This design was run with a modified .lib file in place of the original IHP SG13G2 PDK's. Gate delays, capacitances and power were changed (see the excerpt below), so these are not the results of the original IHP SG13G2. The PDK's .lef, .gds and wire RC files are unchanged.

<file path="config.mk">
export PLATFORM = ihp-sg13g2
export DESIGN_NAME = imm_ext_builder
export DESIGN_NICKNAME = d
export VERILOG_FILES = /design/src/rtl/imm_ext_builder_pkg.sv /design/src/rtl/imm_extend_comb.sv /design/src/rtl/imm_ext_builder.sv
export SDC_FILE = /design/constraint.sdc
export NUM_CORES = 1
export LEC_CHECK = 0
export BUFFER_PORTS_ARGS = -buffer_cell sg13g2_buf_2
export CAP_MARGIN = 10
export CORE_MARGIN = 24
export CORE_UTILIZATION = 50
export DETAILED_ROUTE_END_ITERATION = 7
export LIB_FILES = /design/modified/sg13g2_stdcell_typ_1p20V_25C.lib
export PLACE_DENSITY_LB_ADDON = 0.25
export SYNTH_ARGS = -nofsm -noshare
export SYNTH_HDL_FRONTEND = slang
export SYNTH_HIERARCHICAL = 1
export SYNTH_SLANG_ARGS = --single-unit
</file>
<file path="constraint.sdc">
create_clock -name clk -period 2.1 [get_ports clk]
set_input_delay 0.315 -clock clk [delete_from_list [all_inputs] [get_ports clk]]
set_output_delay 0.315 -clock clk [all_outputs]
set_load 0.05 [all_outputs]
</file>
<file path="src/rtl/imm_ext_builder_pkg.sv">
// imm_pkg: shared mode/state encodings and sizing helper for the immediate-extension unit.
package imm_pkg;
    localparam logic [1:0] IMM_ZEXT = 2'b00;
    localparam logic [1:0] IMM_SEXT = 2'b01;
    localparam logic [1:0] IMM_PFX  = 2'b10;
    localparam logic [1:0] IMM_CLR  = 2'b11;
    typedef enum logic {IDLE, ACCUM} state_t;
    function automatic int ceil_div(input int a, input int b);
        return (a + b - 1) / b;
    endfunction
endpackage

</file>
<file path="src/rtl/imm_extend_comb.sv">
// imm_extend_comb: extends a right-aligned value of live width i_n to OUT_W bits, zero or sign fill.
module imm_extend_comb #(
    parameter int N_MAX = 10,
    parameter int OUT_W = 8
) (
    input  logic [N_MAX-1:0]           i_c,
    input  logic [$clog2(N_MAX+1)-1:0] i_n,
    input  logic                       i_sext,
    output logic [OUT_W-1:0]           o_ext
);
    logic w_msb;
    always_comb begin
        w_msb = 1'b0;
        for (int i = 0; i < N_MAX; i++) w_msb = (i == int'(i_n) - 1) ? i_c[i] : w_msb;
        o_ext = i_c[OUT_W-1:0];
        for (int i = 0; i < OUT_W; i++) o_ext[i] = (i_sext && i >= int'(i_n)) ? w_msb : o_ext[i];
    end
endmodule

</file>
<file path="src/rtl/imm_ext_builder.sv">
// imm_ext_builder: registered immediate extender with multi-chunk prefix accumulation
// and valid/ready handshakes on both sides.
module imm_ext_builder
    import imm_pkg::*;
#(
    parameter int IN_W  = 5,
    parameter int OUT_W = 8
) (
    input  logic             clk,
    input  logic             reset,
    input  logic             in_valid,
    output logic             in_ready,
    input  logic [1:0]       in_mode,
    input  logic [IN_W-1:0]  in_data,
    output logic             out_valid,
    input  logic             out_ready,
    output logic [OUT_W-1:0] out_data,
    output logic             out_ovf
);
    localparam int MAX_PREFIX = ceil_div(OUT_W, IN_W) - 1;
    localparam int ACC_W      = (MAX_PREFIX > 0 ? MAX_PREFIX : 1) * IN_W;
    localparam int N_MAX      = ACC_W + IN_W;
    localparam int PC_W       = $clog2(MAX_PREFIX + 2);
    localparam int NW         = $clog2(N_MAX + 1);

    state_t           r_state, w_state_n;
    logic [ACC_W-1:0] r_acc, w_acc_n;
    logic [PC_W-1:0]  r_pcount, w_pcount_n;
    logic             r_lost, w_lost_n;
    logic             w_take, w_ext, w_full;
    logic [NW-1:0]    w_n;
    logic [OUT_W-1:0] w_ext_data;

    assign in_ready = !out_valid || out_ready;
    assign w_take   = in_valid && in_ready;
    assign w_ext    = w_take && !in_mode[1];
    assign w_full   = int'(r_pcount) == MAX_PREFIX;
    // acc bits above pcount*IN_W are always zero, so {acc, in_data} is C right-aligned
    assign w_n      = (r_state == IDLE) ? NW'(IN_W) : NW'((int'(r_pcount) + 1) * IN_W);

    imm_extend_comb #(.N_MAX(N_MAX), .OUT_W(OUT_W)) u_ext (
        .i_c    ({r_acc, in_data}),
        .i_n    (w_n),
        .i_sext (in_mode == IMM_SEXT),
        .o_ext  (w_ext_data)
    );

    always_comb begin
        w_state_n  = r_state;
        w_acc_n    = r_acc;
        w_pcount_n = r_pcount;
        w_lost_n   = r_lost;
        if (w_take && in_mode == IMM_PFX) begin
            w_acc_n    = ACC_W'({r_acc, in_data});
            w_pcount_n = w_full ? r_pcount : r_pcount + 1'b1;
            w_lost_n   = r_lost || w_full;
            w_state_n  = ACCUM;
        end else if (w_take) begin
            w_acc_n    = '0;
            w_pcount_n = '0;
            w_lost_n   = 1'b0;
            w_state_n  = IDLE;
        end
    end

    always_ff @(posedge clk) begin
        if (reset) begin
            r_state   <= IDLE;
            r_acc     <= '0;
            r_pcount  <= '0;
            r_lost    <= 1'b0;
            out_valid <= 1'b0;
            out_data  <= '0;
            out_ovf   <= 1'b0;
        end else begin
            r_state  <= w_state_n;
            r_acc    <= w_acc_n;
            r_pcount <= w_pcount_n;
            r_lost   <= w_lost_n;
            if (w_ext) begin
                out_valid <= 1'b1;
                out_data  <= w_ext_data;
                out_ovf   <= r_lost;
            end else if (out_ready) begin
                out_valid <= 1'b0;
            end
        end
    end
endmodule

</file>
<file path="ihp-sg13g2_excerpts/config.mk">
# Excerpt of ihp-sg13g2/config.mk
# The design's config.mk overrides what is set with ?=.
export DONT_USE_CELLS += \
sg13g2_lgcp_1 \
sg13g2_sighold \
sg13g2_slgcp_1 \
sg13g2_dfrbp_2
export IO_PLACER_V ?= Metal2
export IO_PLACER_H ?= Metal3
export CORE_MARGIN ?= 17.5
export PLACE_DENSITY ?= 0.65
export MIN_ROUTING_LAYER    ?= Metal2
export MAX_ROUTING_LAYER    ?= Metal5
</file>
<file path="ihp-sg13g2_excerpts/tech.lef">
# Excerpt of ihp-sg13g2/lef/sg13g2_tech.lef
LAYER Metal1
  TYPE ROUTING ;
  DIRECTION HORIZONTAL ;
  PITCH 0.42 ;
  WIDTH 0.16 ;
END Metal1
LAYER Metal2
  TYPE ROUTING ;
  DIRECTION VERTICAL ;
  PITCH 0.48 ;
  WIDTH 0.20 ;
END Metal2
LAYER Metal3
  TYPE ROUTING ;
  DIRECTION HORIZONTAL ;
  PITCH 0.42 ;
  WIDTH 0.20 ;
END Metal3
LAYER Metal4
  TYPE ROUTING ;
  DIRECTION VERTICAL ;
  PITCH 0.48 ;
  WIDTH 0.20 ;
END Metal4
LAYER Metal5
  TYPE ROUTING ;
  DIRECTION HORIZONTAL ;
  PITCH 0.42 ;
  WIDTH 0.20 ;
END Metal5
# Excerpt of ihp-sg13g2/lef/sg13g2_stdcell.lef
SITE CoreSite
  CLASS CORE ;
  SIZE 0.48 BY 3.78 ;
END CoreSite
</file>
<file path="ihp-sg13g2_excerpts/setRC.tcl">
# Excerpt of ihp-sg13g2/setRC.tcl
# kohm/um and pF/um, for estimates until the routed wires are extracted.
set_layer_rc -layer Metal2 -resistance 2.53519E-03 -capacitance 1.69121E-04
set_layer_rc -layer Metal3 -resistance 1.54329E-03 -capacitance 1.82832E-04
set_layer_rc -layer Metal4 -resistance 6.31424E-04 -capacitance 1.66454E-04
set_layer_rc -layer Metal5 -resistance 6.84051E-04 -capacitance 8.57431E-05
set_wire_rc -signal -resistance 2.07259E-03 -capacitance 1.73072E-04
set_wire_rc -clock -resistance 2.48603E-03 -capacitance 1.44812E-04
</file>
<file path="ihp-sg13g2_excerpts/modified/cells.lib">
/* modified .lib: these are not the original PDK's values */
/* An excerpt, not the whole library; the values are the modified ones that the flow read. It holds,
   for a selection of cell families, the type with the most instances after synthesis (run 1). It
   also covers part of the worst setup path after synthesis (run 1). Delay tables are given for some
   arcs of that path, cut to the rows and columns near its slews and loads. The other tables are
   samples, cut to their first index points. Everything else is left out. */
/* /design/modified/sg13g2_stdcell_typ_1p20V_25C.lib (modified) */
library (sg13g2_stdcell_typ_1p20V_25C) {
  delay_model : table_lookup;
  capacitive_load_unit (1,pf);
  leakage_power_unit : "1pW";
  time_unit : "1ns";
  voltage_unit : "1V";
  nom_voltage : 1.2;
  power_lut_template (POWER_7x7ds1) {
    variable_1 : input_transition_time;
    variable_2 : total_output_net_capacitance;
  }
  lu_table_template (TIMING_DELAY_7x7ds1) {
    variable_1 : input_net_transition;
    variable_2 : total_output_net_capacitance;
  }
  power_lut_template (passive_POWER_7x1ds1) {
    variable_1 : input_transition_time;
  }
  cell (sg13g2_a21oi_1) {
    area : 9.072;
    cell_leakage_power : 77.8444;
    pin (Y) {
      direction : "output";
      function : "!((A1*A2)+B1)";
    }
    pin (A1) {
      direction : "input";
      capacitance : 0.00394824;
    }
    pin (A2) {
      direction : "input";
      capacitance : 0.00399483;
    }
    pin (B1) {
      direction : "input";
      capacitance : 0.00377056;
    }
  }
  cell (sg13g2_a21oi_2) {
    area : 14.5152;
    pin (Y) {
      direction : "output";
      function : "!((A1*A2)+B1)";
      timing () {
        related_pin : "A2";
        timing_sense : negative_unate;
        timing_type : combinational;
        cell_rise (TIMING_DELAY_7x7ds1) {
          index_1 ("0.0186, 0.0966");
          index_2 ("0.001, 0.0468, 0.078");
          values ( \
            "0.0627243, 0.228439, 0.339545", \
            "0.0966148, 0.269193, 0.380455" \
          );
        }
      }
    }
    pin (A1) {
      direction : "input";
      capacitance : 0.00761508;
    }
    pin (A2) {
      direction : "input";
      capacitance : 0.00796517;
    }
    pin (B1) {
      direction : "input";
      capacitance : 0.00738854;
    }
  }
  cell (sg13g2_and2_1) {
    area : 9.072;
    cell_leakage_power : 141.738;
    pin (X) {
      direction : "output";
      function : "(A*B)";
      timing () {
        related_pin : "A";
        timing_sense : positive_unate;
        timing_type : combinational;
        cell_rise (TIMING_DELAY_7x7ds1) {
          index_1 ("0.0186, 0.0966, 0.174");
          index_2 ("0.001, 0.0234");
          values ( \
            "0.0470712, 0.0959082", \
            "0.0699259, 0.119454", \
            "0.0849238, 0.135038" \
          );
        }
      }
    }
    pin (A) {
      direction : "input";
      capacitance : 0.00340703;
    }
    pin (B) {
      direction : "input";
      capacitance : 0.0033984;
    }
  }
  cell (sg13g2_buf_8) {
    area : 23.5872;
    cell_leakage_power : 678.836;
    pin (X) {
      direction : "output";
      function : "A";
      timing () {
        related_pin : "A";
        timing_sense : positive_unate;
        timing_type : combinational;
        cell_rise (TIMING_DELAY_7x7ds1) {
          index_1 ("0.0186, 0.0966, 0.174");
          index_2 ("0.001, 0.1872");
          values ( \
            "0.0569878, 0.131285", \
            "0.0955521, 0.171049", \
            "0.120642, 0.198141" \
          );
        }
      }
    }
    pin (A) {
      direction : "input";
      capacitance : 0.00822315;
    }
  }
  cell (sg13g2_dfrbpq_1) {
    area : 48.9888;
    cell_leakage_power : 439.044;
    pin (Q) {
      direction : "output";
      function : "IQ";
      timing () {
        related_pin : "CLK";
        timing_sense : non_unate;
        timing_type : rising_edge;
        cell_rise (TIMING_DELAY_7x7ds1) {
          index_1 ("0.0186, 0.0966, 0.174");
          index_2 ("0.001, 0.0234");
          values ( \
            "0.175069, 0.248143", \
            "0.217149, 0.290866", \
            "0.245898, 0.31948" \
          );
        }
      }
    }
    pin (CLK) {
      direction : "input";
      capacitance : 0.00307434;
      internal_power () {
        rise_power (passive_POWER_7x1ds1) {
          index_1 ("0.0186, 0.0966, 0.174");
          values ( \
            "0.010384, 0.0100209, 0.0100457" \
          );
        }
      }
    }
    pin (D) {
      direction : "input";
      capacitance : 0.00157578;
    }
    pin (RESET_B) {
      direction : "input";
      capacitance : 0.00564619;
    }
    ff (IQ,IQN) {
      clear : "RESET_B'";
      clocked_on : "CLK";
      next_state : "D";
    }
  }
  cell (sg13g2_inv_1) {
    area : 5.4432;
    cell_leakage_power : 49.1425;
    pin (Y) {
      direction : "output";
      function : "!(A)";
      timing () {
        related_pin : "A";
        timing_sense : negative_unate;
        timing_type : combinational;
        cell_rise (TIMING_DELAY_7x7ds1) {
          index_1 ("0.0186, 0.0966, 0.174");
          index_2 ("0.001, 0.0234, 0.039");
          values ( \
            "0.01748, 0.0721624, 0.108916", \
            "0.0338584, 0.108272, 0.146491", \
            "0.0420404, 0.136876, 0.179551" \
          );
        }
      }
    }
    pin (A) {
      direction : "input";
      capacitance : 0.00295347;
    }
  }
  cell (sg13g2_mux2_1) {
    area : 18.144;
    cell_leakage_power : 283.29;
    pin (X) {
      direction : "output";
      function : "(!S*A0)+(S*A1)";
      timing () {
        related_pin : "A1";
        timing_sense : positive_unate;
        timing_type : combinational;
        cell_fall (TIMING_DELAY_7x7ds1) {
          index_1 ("0.0186, 0.0966, 0.174");
          index_2 ("0.001, 0.0234");
          values ( \
            "0.0688654, 0.121955", \
            "0.0913593, 0.14515", \
            "0.108416, 0.163716" \
          );
        }
      }
      internal_power () {
        related_pin : "S";
        rise_power (POWER_7x7ds1) {
          index_1 ("0.0186, 0.0966");
          index_2 ("0.001, 0.0234, 0.039");
          values ( \
            "0.00862293, 0.0089845, 0.00901063", \
            "0.00853616, 0.00887939, 0.00893487" \
          );
        }
      }
    }
    pin (A0) {
      direction : "input";
      capacitance : 0.00380935;
    }
    pin (A1) {
      direction : "input";
      capacitance : 0.00395192;
    }
    pin (S) {
      direction : "input";
      capacitance : 0.00691892;
    }
  }
  cell (sg13g2_nand2_1) {
    area : 7.2576;
    pin (Y) {
      direction : "output";
      function : "!(A*B)";
      timing () {
        related_pin : "A";
        timing_sense : negative_unate;
        timing_type : combinational;
        cell_fall (TIMING_DELAY_7x7ds1) {
          index_1 ("0.0186, 0.0966");
          index_2 ("0.001, 0.0234");
          values ( \
            "0.0229135, 0.0943479", \
            "0.0402277, 0.125855" \
          );
        }
      }
    }
    pin (A) {
      direction : "input";
      capacitance : 0.00421346;
    }
    pin (B) {
      direction : "input";
      capacitance : 0.00434806;
    }
  }
  cell (sg13g2_nand4_1) {
    area : 10.8864;
    cell_leakage_power : 78.7517;
    pin (Y) {
      direction : "output";
      function : "!(A*B*C*D)";
    }
    pin (A) {
      direction : "input";
      capacitance : 0.0041917;
    }
    pin (B) {
      direction : "input";
      capacitance : 0.0043951;
    }
    pin (C) {
      direction : "input";
      capacitance : 0.00442244;
    }
    pin (D) {
      direction : "input";
      capacitance : 0.00437904;
    }
  }
  cell (sg13g2_nor2b_1) {
    area : 9.072;
    cell_leakage_power : 87.2729;
    pin (Y) {
      direction : "output";
      function : "!(A+!B_N)";
      timing () {
        related_pin : "B_N";
        timing_sense : positive_unate;
        timing_type : combinational;
        cell_fall (TIMING_DELAY_7x7ds1) {
          index_1 ("0.0186, 0.0966");
          index_2 ("0.001, 0.0234");
          values ( \
            "0.051268, 0.0982395", \
            "0.0803217, 0.128321" \
          );
        }
      }
      internal_power () {
        related_pin : "B_N";
        rise_power (POWER_7x7ds1) {
          index_1 ("0.0186, 0.0966, 0.174");
          index_2 ("0.001, 0.0234");
          values ( \
            "0.00344901, 0.00358123", \
            "0.00337026, 0.00353949", \
            "0.0033439, 0.00349934" \
          );
        }
      }
    }
    pin (A) {
      direction : "input";
      capacitance : 0.00350818;
    }
    pin (B_N) {
      direction : "input";
      capacitance : 0.00271912;
    }
  }
  cell (sg13g2_o21ai_1) {
    area : 9.072;
    cell_leakage_power : 112.71;
    pin (Y) {
      direction : "output";
      function : "!((A1+A2)*B1)";
      timing () {
        related_pin : "A1";
        timing_sense : negative_unate;
        timing_type : combinational;
        cell_rise (TIMING_DELAY_7x7ds1) {
          index_1 ("0.0186, 0.0966");
          index_2 ("0.001, 0.0234");
          values ( \
            "0.0581521, 0.194555", \
            "0.082953, 0.222748" \
          );
        }
      }
    }
    pin (A1) {
      direction : "input";
      capacitance : 0.00364127;
    }
    pin (A2) {
      direction : "input";
      capacitance : 0.00360785;
    }
    pin (B1) {
      direction : "input";
      capacitance : 0.0034664;
    }
  }
  cell (sg13g2_or3_2) {
    area : 14.5152;
    cell_leakage_power : 120.973;
    pin (X) {
      direction : "output";
      function : "(A+B+C)";
      timing () {
        related_pin : "B";
        timing_sense : positive_unate;
        timing_type : combinational;
        cell_fall (TIMING_DELAY_7x7ds1) {
          index_1 ("0.0186, 0.0966, 0.174");
          index_2 ("0.001, 0.0468, 0.078");
          values ( \
            "0.175232, 0.273452, 0.317326", \
            "0.206226, 0.3048, 0.349209", \
            "0.231732, 0.330983, 0.375393" \
          );
        }
      }
    }
    pin (A) {
      direction : "input";
      capacitance : 0.0031804;
    }
    pin (B) {
      direction : "input";
      capacitance : 0.00310149;
    }
    pin (C) {
      direction : "input";
      capacitance : 0.00294795;
    }
  }
  cell (sg13g2_tiehi) {
    area : 7.2576;
    cell_leakage_power : 42.9689;
    pin (L_HI) {
      direction : "output";
      function : "1";
    }
  }
  cell (sg13g2_xor2_1) {
    area : 14.5152;
    cell_leakage_power : 140.461;
    pin (X) {
      direction : "output";
      function : "(A^B)";
      timing () {
        related_pin : "A";
        timing_sense : non_unate;
        timing_type : combinational;
        cell_rise (TIMING_DELAY_7x7ds1) {
          index_1 ("0.0186, 0.0966, 0.174");
          index_2 ("0.001, 0.0234");
          values ( \
            "0.0452192, 0.146814", \
            "0.0672515, 0.172301", \
            "0.0807345, 0.193755" \
          );
        }
      }
    }
    pin (A) {
      direction : "input";
      capacitance : 0.0074114;
    }
    pin (B) {
      direction : "input";
      capacitance : 0.00662494;
    }
  }
}
</file>
Results with the modified .lib:
# Word-level counts from Yosys, hierarchy flattened
# Cells that the tools add are included.
# classes
addsub	3
n_mul	1
n_div	0
magnitude_cmp	8
eq_ne	13
shifts	0
muxes	29
bitwise_logic	0
n_reduce_logical	19
# ops
cell	n
4-bit by 32-bit equality test with 1-bit output (first input constant)	4
3-bit by 32-bit equality test with 1-bit output (first input constant)	2
5-bit by 32-bit equality test with 1-bit output (first input constant)	2
2-bit by 32-bit equality test with 1-bit output (first input constant)	1
32-bit logical NOT	1
1-bit two-way mux	23
3-bit by 4-bit >= comparator with 1-bit output (first input constant)	4
1-bit logical AND	11
5-bit two-way mux	2
1-bit by 4-bit >= comparator with 1-bit output (first input constant)	2
2-bit by 4-bit >= comparator with 1-bit output (first input constant)	2
2-bit two-way mux	3
4-bit by 1-bit subtractor with 5-bit output (second input constant)	1
2-bit equality test (second input constant)	2
3-bit by 3-bit multiplier with 4-bit output (second input constant)	1
4-bit two-way mux	1
2-bit nonzero test	2
2-bit by 1-bit adder with 3-bit output (second input constant)	1
2-bit by 1-bit adder with 2-bit output (second input constant)	1
2-bit by 1-bit equality test with 1-bit output (second input constant)	1
1-bit logical NOT	2
1-bit logical OR	2
2-bit != test (second input constant)	1
2-bit AND reduction	1
# totals
register_bits	19
latch_bits	0
mem_bits_rw	0
romBits	0
input_bits	11
output_inout_bits	11
wordCells	80
n_memories	0

# Depth between registers and ports, before layout
# Gate-level depths: netlist (run 1).
# depth
word_depth	16
depth_mapped	10

# Hierarchy
# Netlist (run 1), hierarchy kept.
# modules_own_cells
mod	instances	cells_each	area_per_inst_um2	seq_area_each_um2
imm_ext_builder	1	98	1818.0	930.8
imm_extend_comb	1	35	439.1	0.0

# Least setup slack after synthesis (run 1)
# No wires, ideal clock.
# synth_path
path_kind	register to register
startpoint	reg r_pcount[0]
endpoint	reg out_data[2]
setup_time_ns	0.133
arrival_time_ns	1.174
setup_slack_ns	0.793
path_stages_with_launch	10
path_buffers	1
synth_period_minus_slack_ns	1.307
path_cell_list	dfrbpq_1 > buf_8 > nand2_1 > nand2b_1 > or3_2 > a21oi_2 > a21oi_1 > mux2_1 > nor2b_1 > mux2_1
# synth_via
elab_chain_cells	16
word_cells_on_any_way	27
cone_classes	add/sub: 2; mul: 1; order compare: 1; eq/ne: 9; mux: 12; reduce/logical: 2
# synth_rtl
element	line_no	source
start: declaration	imm_ext_builder.sv:28	logic [PC_W-1:0] r_pcount, w_pcount_n;
start signal: assignment	imm_ext_builder.sv:78	r_pcount <= w_pcount_n;
2-bit by 1-bit adder with 3-bit output *	imm_ext_builder.sv:39	assign w_n = (r_state == IDLE) ? NW'(IN_W) : NW'((int'(r_pcount) + 1) * IN_W);
3-bit by 3-bit multiplier with 4-bit output *	imm_ext_builder.sv:39	
4-bit two-way mux *	imm_ext_builder.sv:39	
net w_n[0]	imm_ext_builder.sv:31	logic [NW-1:0] w_n;
4-bit by 1-bit subtractor with 5-bit output	imm_extend_comb.sv:14	for (int i = 0; i < N_MAX; i++) w_msb = (i == int'(i_n) - 1) ? i_c[i] : w_msb;
32-bit logical NOT	imm_extend_comb.sv:14	
1-bit two-way mux (10 in a row)	imm_extend_comb.sv:14	
1-bit two-way mux *	imm_extend_comb.sv:16	for (int i = 0; i < OUT_W; i++) o_ext[i] = (i_sext && i >= int'(i_n)) ? w_msb : o_ext[i];
net w_ext_data[2]	imm_ext_builder.sv:32	logic [OUT_W-1:0] w_ext_data;
end signal: assignment	imm_ext_builder.sv:82	out_data <= w_ext_data;
end: declaration	imm_ext_builder.sv:17	output logic [OUT_W-1:0] out_data,
# Mark *: on every way through the listed nets, which the timed path passes. The rest lies on a longest branch.
# A chain may end at the register's enable or synchronous reset.

# Final worst setup path (run 1)
# layout_path
startpoint	reg r_pcount[0]
endpoint	reg out_data[6]
# Same word-level chain as after synthesis.

# Use of the excerpt's cells after synthesis (run 1)
# synth_cell_usage
lib_cell	n	total_area_um2
nor2b_1	20	181.4
dfrbpq_1	19	930.8
mux2_1	15	272.2
a21oi_1	14	127.0
o21ai_1	10	90.7
nand4_1	7	76.2
buf_8	6	141.5
inv_1	6	32.7
and2_1	2	18.1
nand2_1	2	14.5
a21oi_2	1	14.5
or3_2	1	14.5
xor2_1	1	14.5
tiehi	1	7.3
other types (13)	28	321.1
total	133	2257.1

# Slew, load and delay along the worst setup path after synthesis (run 1)
# No wires, ideal clock.
# synth_path_start
path_kind	register to register
launch_clk_at_ns	0.0000
# synth_path_arcs
lib_cell	arc	edge_in_out	in_slew_ns	fanout	output_load_pF	cell_delay_ns
dfrbpq_1	CLK -> Q	rise -> rise	0.0000	1	0.0084	0.1890
buf_8	A -> X	rise -> rise	0.0509	6	0.0272	0.0834
nand2_1	A -> Y	rise -> fall	0.0290	3	0.0145	0.0694
nand2b_1	A_N -> Y	fall -> fall	0.0723	7	0.0243	0.1406
or3_2	B -> X	fall -> fall	0.1138	1	0.0078	0.2267
a21oi_2	A2 -> Y	fall -> rise	0.0528	3	0.0113	0.1155
a21oi_1	B1 -> Y	rise -> fall	0.0919	4	0.0154	0.1120
mux2_1	A1 -> X	fall -> fall	0.1344	1	0.0027	0.1038
nor2b_1	B_N -> Y	fall -> fall	0.0268	1	0.0039	0.0604
mux2_1	A1 -> X	fall -> fall	0.0284	1	0.0016	0.0731
# synth_path_end
arrival_time_ns	1.1738
t_required_ns	1.9672
setup_slack_ns	0.7934

Results with the modified .lib:
==> results.json, run 1 <==
{
  "status": "completed",
  "antenna_found_initial": 0,
  "fillers": 226,
  "drive_above_1_share": 0.2048,
  "start_util": 0.5361,
  "cts_sinks": 17,
  "dp_cells": 158,
  "die_w_um": 112.8,
  "via_per_inst": 5.416,
  "cp.arrival_ns": 1.60,
  "tns_ns": 0,
  "avgSynthCellArea_um2": 16.81,
  "firstDrtPassIters": 4,
  "cts_hold_buf": 0,
  "top_usage_layer": "Metal2",
  "irDropWorstVdd_mv": 1.626,
  "overflow": 0,
  "synth.cell_area_mm2": 0.002101,
  "drv_slew": 0,
  "most-common-layout-cells": "buf_2 (26), nor2b_1 (20), dfrbpq_1 (17), tiehi (17), mux2_1 (15)",
  "antennaDiodeCount": 0,
  "hold_path.class": "in -> reg",
  "final_nets": 176,
  "p_leak_nw": 83.59,
  "cts_tree": "done",
  "gp_congestion": 0.5120,
  "grt_use_metal4": 0,
  "grt_pass1_wl_um": 5587,
  "grt_max_degree": 9,
  "insertion_delay_ns": 0.20,
  "period_share": 0.7307,
  "fmax_ghz": 0.6517,
  "track_usage": 0.04047,
  "wirelength_um": 3425,
  "globalRoutemetal2Util": 0.09981,
  "grt_pass1_vias": 961,
  "max_slew_margin": 0.8759,
  "endpoint_kind": "flip-flop",
  "std_cell_rows": 16,
  "cts_resized": 0,
  "drv_fanout": 0,
  "coreArea_mm2": 0.003919,
  "dr_total_vias": 899,
  "wl_per_cell_um": 20.63,
  "powerDensity_mw_per_mm2": 266.3,
  "cts_root_buf": "buf_2",
  "dp_hpwl_um": 2766,
  "layout_commonest_cell": "buf_2",
  "cts_max_path_buffers": 2,
  "netlist_instances": 125,
  "postCtsSetupRepairBufs": 0,
  "rsz0062_at_grt": "false",
  "worstSetupStartpointType": "flip-flop",
  "tightest_slew_ns": 0.3111,
  "area_growth_pct": 11.14,
  "die_y_um": 112.8,
  "io_pins": 22,
  "layoutNonFillerInstCount": 166,
  "tap_cells": 0,
  "finalHoldViolations": 0,
  "ant_nets": 0,
  "cp_max_fo": 8,
  "cts_max_level": 2,
  "cts.clk_slew.worst_paths_ns": 0.07,
  "reg2reg_slack_ns": 0.57,
  "finalSetupViolCount": 0,
  "crit_required_ns": 2.17,
  "initialDrtViolationCount": 96,
  "finalPower_mw": 0.6219,
  "maxCapViolations": 0,
  "metal3_usage": 0.06586,
  "worstSetupPathType": "reg -> reg",
  "timing.final.crit_period_ns": 1.535,
  "fp.dieArea_mm2": 0.01273,
  "post-route-drc-count": 0,
  "fin_worst_skew_ns": 0.01013,
  "yosysWarnings": 4,
  "cts_buffers": 5,
  "port-buffer-count": 21
}
==> per-stage QoR <==
| stage | hold WS (ns) | util | worst slack, ns | cell area (um2) |
|---|---|---|---|---|
| final | 0.3389 | 0.5958 | 0.5655 | 2335 |
| after floorplan | 0.3214 | - | 0.7934 | 2217 |
| after global routing | 0.3339 | 0.5958 | 0.4295 | 2335 |
| after CTS | 0.3384 | 0.5958 | 0.5670 | 2335 |
| after global placement | 0.3450 | 0.5801 | 0.6295 | 2273 |
| after detailed placement | 0.3585 | 0.5801 | 0.5973 | 2273 |
==> metal layers <==
layer,up-vias,wire (um)
Metal5,-,0
Metal4,0,74
Metal3,12,1496
Metal2,385,1853
Metal1,502,-
==> power breakdown <==
part / switching (mW) / internal [mW]
logic: 0.0496 / 0.0296
registers: 0.00403 / 0.420
clock network: 0.0806 / 0.0375
total: 0.134 / 0.488
==> flip-flops by register name, summed over array words and instances, names as in the netlist <==
| name | count |
|---|---|
| r_acc | 3 |
| out_valid | 1 |
| out_data | 8 |
| r_pcount | 2 |
| r_state | 1 |
| out_ovf | 1 |
| r_lost | 1 |
==> critical path, cell delays in order, from the launching register on <==
cell	delay, ns
dfrbpq_1	0.29
xor2_1	0.11
and2_1	0.10
buf_1	0.19
a21oi_1	0.08
and3_1	0.10
a221oi_1	0.25
mux2_2	0.12
nor2b_1	0.09
mux2_1	0.07
==> area by class of cell <==
cell class / instances / area, um2 / share of cell area
Clock buffer: 5 / 45.36 / 0.01943
Clock inverter: 3 / 16.33 / 0.006993
Inverter: 7 / 67.13 / 0.02875
Multi-Input combinational cell: 90 / 1016 / 0.4351
Sequential cell: 17 / 832.8 / 0.3566
Tie cell: 17 / 123.4 / 0.05284
Timing Repair Buffer: 27 / 234.1 / 0.1002
==> final timing paths <==
kind / startpoint / to / cells after the start
setup reg to reg: r_pcount[0] / out_data[6] / 9
hold reg to reg: r_pcount[1] / r_pcount[1] / 2
hold / removal: in_data[0] / r_acc[0] / 3
setup / recovery: r_pcount[0] / out_data[6] / 9
Note: power is estimated with default switching activity, not from simulation.
==> run 2, diff against run 1 <==
Clock period 2.1 ns to 1.5 ns, I/O delays scaled along.
Results with the modified .lib:
==> run 2 against run 1 <==
- sequential power increased by 40%
- sequential share of layout area decreased by 0.68 points
- register-to-register slack got worse by 0.46 ns
- largest power group unchanged
- critical path type unchanged
- largest cell class unchanged
==> results.json, run 2 (synthesis results as in run 1) <==
{
  "fp.dieArea_mm2": 0.01273,
  "most-common-layout-cells": "buf_2 (29), nor2b_1 (20), tiehi (17)",
  "maxCapViolations": 0,
  "cts_sinks": 17,
  "dp_hpwl_um": 2864,
  "cts_tree": "done",
  "tns_ns": 0,
  "hold_path.class": "in -> reg",
  "rsz0062_at_grt": "false",
  "final_cell_area_mm2": 0.002386,
  "hold_end": "r_acc[1]",
  "wl_per_cell_um": 20.81,
  "slowest_delay_ns": 0.27,
  "firstDrtPassIters": 4,
  "irDropWorstVdd_mv": 1.435,
  "worstSetupPathType": "reg -> reg",
  "gp_congestion": 0.5124,
  "cp.arrival_ns": 1.46,
  "cts_root_buf": "buf_2",
  "finalHoldViolations": 0,
  "cts_hold_buf": 0,
  "critPathSlowestCell": "a221oi_1",
  "start_util": 0.5361,
  "initialDrtViolationCount": 95,
  "grt_pass1_vias": 997,
  "drive_above_1_share": 0.2209,
  "crit_chain": "nand2_1, nand2b_1, buf_2, a21oi_1, and3_1, a221oi_1, mux2_2, nor2b_1, mux2_1",
  "tightest_slew_ns": 0.3192,
  "worstSetupStartpointType": "flip-flop",
  "fillers": 214,
  "final_nets": 182,
  "hold_depth": 3,
  "via_per_inst": 5.430,
  "overflow": 0,
  "top_regs": "out_data: 8 flops, r_acc: 3 flops, r_pcount: 2 flops",
  "status": "completed",
  "reg2reg_depth": 9,
  "die_w_um": 112.8,
  "cts_buffers": 5,
  "finalSetupViolCount": 0,
  "reg2reg_slack_ns": 0.11,
  "grt_pass1_wl_um": 5767,
  "die_y_um": 112.8,
  "cts.clk_slew.worst_paths_ns": 0.07,
  "std_cell_rows": 16,
  "max_slew_margin": 0.8727,
  "track_usage": 0.04154,
  "regMostFlops": "out_data",
  "drv_slew": 0,
  "fmax_ghz": 0.7195,
  "port-buffer-count": 21,
  "post-place-ws_ns": 0.05869,
  "p_leak_nw": 82.45,
  "antenna_found_initial": 0,
  "endpoint_kind": "flip-flop",
  "cp_max_fo": 6,
  "layout_commonest_cell": "buf_2",
  "cts_max_path_buffers": 2,
  "grt_max_degree": 9,
  "period_share": 0.9266,
  "post-route-drc-count": 0,
  "dr_total_vias": 934,
  "setup_ws_ns": 0.1101,
  "tap_cells": 0,
  "cp-startpoint": "r_pcount[0]",
  "worstHoldStart": "in_data[1]",
  "ant_nets": 0,
  "io_pins": 22,
  "area_growth_pct": 13.56,
  "r2r_end": "out_data[6]",
  "timing.final.crit_period_ns": 1.390,
  "coreArea_mm2": 0.003919,
  "antennaDiodeCount": 0,
  "placed_area_mm2": 0.002306,
  "largest_reg_flops": 8,
  "cts_max_level": 2,
  "drv_fanout": 0,
  "powerDensity_mw_per_mm2": 364.8,
  "insertion_delay_ns": 0.20,
  "fin_worst_skew_ns": 0.01357,
  "rr_startpoint": "r_pcount[0]",
  "crit_required_ns": 1.57,
  "wirelength_um": 3580
}
## run 2: area by class of cell
cell class                      instances  area [um2]  area share
Tie cell                               17       123.4     0.05171
Sequential cell                        17       834.6      0.3498
Inverter                                7       67.13     0.02814
Clock buffer                            5       45.36     0.01901
Timing Repair Buffer                   33       283.0      0.1186
Multi-Input combinational cell         90        1016      0.4259
Clock inverter                          3       16.33    0.006844
## run 2: timing repair
item                                   CTS  global route
gates resized for setup                  0             2
setup endpoints to repair                0             6
endpoints found under the hold margin    0             0
setup buffers                            0             2
## run 2: how the worst max path moves through the flow
stage	depth (start not counted)	endpoint
final	9	out_data[6]
after global routing	9	out_data[6]
after CTS	9	out_data[6]
after detailed placement	9	out_data[6]
after global placement	9	out_data[7]
after floorplan	9	out_data[2]
## run 2: layer usage
layer / track usage / wire (um) / share of wire / vias up
Metal1: - / - / - / 509
Metal2: 0.1066 / 1978 / 0.55 / 408
Metal3: 0.06442 / 1559 / 0.44 / 17
Metal4: 0 / 42 / 0.012 / 0
Metal5: 0 / 0 / 0 / -
## run 2: through the flow
step	hold slack, ns	std cells	power (mW)	util
global placement	0.3418	162	0.7150	0.5884
finish	0.2538	172	0.8705	0.6088
CTS	0.2444	170	0.8768	0.6042
floorplan	0.3214	141	0.6961	-
detailed placement	0.3534	162	0.7169	0.5884
global route	0.2300	172	0.9110	0.6088
## run 2: worst max-delay path, delay by kind of cell (launching register included)
kind	cells	cell delay (ns)
compound gates	2	0.36
mux	2	0.19
simple gates	4	0.35
flops	1	0.25
buf+inv	1	0.11
## run 2: where the power goes
part           switching, mW  internal, mW
Clock                  0.110        0.0525
Sequential           0.00545         0.589
Combinational         0.0710        0.0427
==> run 3, diff against run 2 <==
Settings changed: RECOVER_POWER set to 50, SLEW_MARGIN set to 15.
Results with the modified .lib:
==> run 3 against run 2 <==
- worst hold slack worse by 0.0024 ns
- clock skew increased by 0.00095 ns
- final cell count unchanged
- routed wire length is 0.31% lower
- cell area down 1.1%
- count of clock-buffer cells in the layout did not move
- die area did not move
- critical path type unchanged
- via count shrank 0.43%
- first-iteration DRC count is 4.2% higher
- non-clock buffer count unchanged
- register-to-register slack hardly changed
- highest routed layer unchanged
==> results.json, run 3 (synthesis results as in run 1) <==
{
  "layout_commonest_cell": "nor2b_1",
  "status": "completed",
  "worstSetupStartpointType": "flip-flop",
  "final_cell_area_mm2": 0.002361,
  "drv_fanout": 0,
  "fp.dieArea_mm2": 0.01273,
  "period_share": 0.9271,
  "finalPower_mw": 0.8683,
  "tightest_slew_ns": 0.3900,
  "grt_pass1_vias": 997,
  "p_switching_mw": 0.1860,
  "grt_pass1_wl_um": 5767,
  "pwr-share-seq": 0.684,
  "regMostFlops": "out_data",
  "top_regs": "out_data: 8 flops, r_acc: 3 flops, r_pcount: 2 flops",
  "fmax_ghz": 0.7191,
  "cts_root_buf": "buf_2",
  "cts_buffers": 5,
  "worstSetupPathType": "reg -> reg",
  "max_slew_margin": 0.8445,
  "finalSetupViolCount": 0,
  "powerDensity_mw_per_mm2": 367.9,
  "slowest_delay_ns": 0.27,
  "final_nets": 182,
  "critPathSlowestCell": "a221oi_1",
  "overflow": 0,
  "antennaDiodeCount": 0,
  "tns_ns": 0,
  "die_y_um": 112.8,
  "cts_max_path_buffers": 2,
  "drv_slew": 0,
  "area_growth_pct": 12.35,
  "largest_reg_flops": 8,
  "wl_per_cell_um": 20.75,
  "cp.arrival_ns": 1.46,
  "std_cell_rows": 16,
  "p_leak_nw": 82.37,
  "pwr-share-clk": 0.187,
  "timing.final.crit_period_ns": 1.391,
  "io_pins": 22,
  "post-place-ws_ns": 0.05869,
  "cts_max_level": 2,
  "die_w_um": 112.8,
  "dr_total_vias": 930,
  "dp_hpwl_um": 2864,
  "rsz0062_at_grt": "false",
  "ant_nets": 0,
  "cts_sinks": 17,
  "cts.clk_slew.worst_paths_ns": 0.07,
  "insertion_delay_ns": 0.20,
  "gp_congestion": 0.5124,
  "tap_cells": 0,
  "hold_path.class": "in -> reg",
  "pwr-share-comb": 0.128,
  "p_sw_frac": 0.2142,
  "coreArea_mm2": 0.003919,
  "irDropWorstVdd_mv": 1.406,
  "post-route-drc-count": 0,
  "port-buffer-count": 21,
  "placed_area_mm2": 0.002306,
  "most-common-layout-cells": "nor2b_1 (21), buf_2 (19), buf_1 (19)",
  "track_usage": 0.04154,
  "fillers": 221,
  "antenna_found_initial": 0,
  "finalHoldViolations": 0,
  "start_util": 0.5361,
  "maxCapViolations": 0,
  "cts_hold_buf": 0,
  "cts_tree": "done",
  "cp_max_fo": 6,
  "drive_above_1_share": 0.1512,
  "crit_required_ns": 1.57,
  "grt_max_degree": 9,
  "wirelength_um": 3569,
  "multi_input_area_mm2": 0.001009,
  "via_per_inst": 5.407,
  "initialDrtViolationCount": 99,
  "firstDrtPassIters": 4,
  "crit_chain": "nand2_1, nand2b_1, buf_2, a21oi_1, and3_1, a221oi_1, mux2_2, nor2b_1, mux2_1",
  "internal-power_mw": 0.6823,
  "regArea_um2": 834.6,
  "setup_ws_ns": 0.1093,
  "fin_worst_skew_ns": 0.01452,
  "endpoint_kind": "flip-flop"
}
-- run 3: cell count changes in the layout (fill, tap and decap cells not counted) --
cell     change
nor2_2       -1
buf_1       +10
nor2b_1      +1
nor2_1       +1
nor2b_2      -1
buf_2       -10
-- run 3: critical path: cells and delay by family (launching register included) --
kind / cells / cell delay, ns
compound gates: 2 / 0.36
simple gates: 4 / 0.35
flops: 1 / 0.25
buf+inv: 1 / 0.11
mux: 2 / 0.19
-- run 3: final timing paths --
| path | start | to | slack (ns) | cells after the start |
|---|---|---|---|---|
| hold reg to reg | r_lost | out_ovf | 0.36 | 3 |
| setup / recovery | r_pcount[0] | out_data[6] | 0.11 | 9 |
| setup reg to reg | r_pcount[0] | out_data[6] | 0.11 | 9 |
| hold / removal | in_data[1] | r_acc[1] | 0.25 | 3 |
-- run 3: power by group through the flow --
stage / Combinational (mW) / Sequential [mW] / Clock (mW)
floorplan: 0.0770 / 0.619 / 0
global placement: 0.111 / 0.604 / 0
detailed placement: 0.112 / 0.605 / 0
CTS: 0.113 / 0.594 / 0.170
global route: 0.122 / 0.594 / 0.192
finish: 0.111 / 0.594 / 0.163
-- run 3: repair_timing --
action | in CTS | in global routing
setup endpoints to repair | 0 | 6
endpoints found under the hold margin | 0 | 0
setup buffers | 0 | 2
resized for setup | 0 | 2
-- run 3: area by class of cell --
type | count | area share
multi-input combinational | 90 | 0.4274
timing repair buffer | 33 | 0.1122
clock inverter | 3 | 0.006918
tie | 17 | 0.05227
clock buffer | 5 | 0.01922
sequential | 17 | 0.3536
inverter | 7 | 0.02844
-- run 3: layer usage --
metal / global-route usage / wire length (um) / up-vias
Metal1: - / - / 509
Metal2: 0.1066 / 2005 / 409
Metal3: 0.06442 / 1541 / 12
Metal4: 0 / 23 / 0
Metal5: 0 / 0 / -
-- run 3: per-stage QoR --
step	cells	hold WS, ns	util
3_5_place_dp	162	0.3534	0.5884
5_1_grt	172	0.2300	0.6023
4_1_cts	170	0.2444	0.6042
2_1_floorplan	141	0.3214	-
3_3_place_gp	162	0.3418	0.5884
6_report	172	0.2514	0.6023
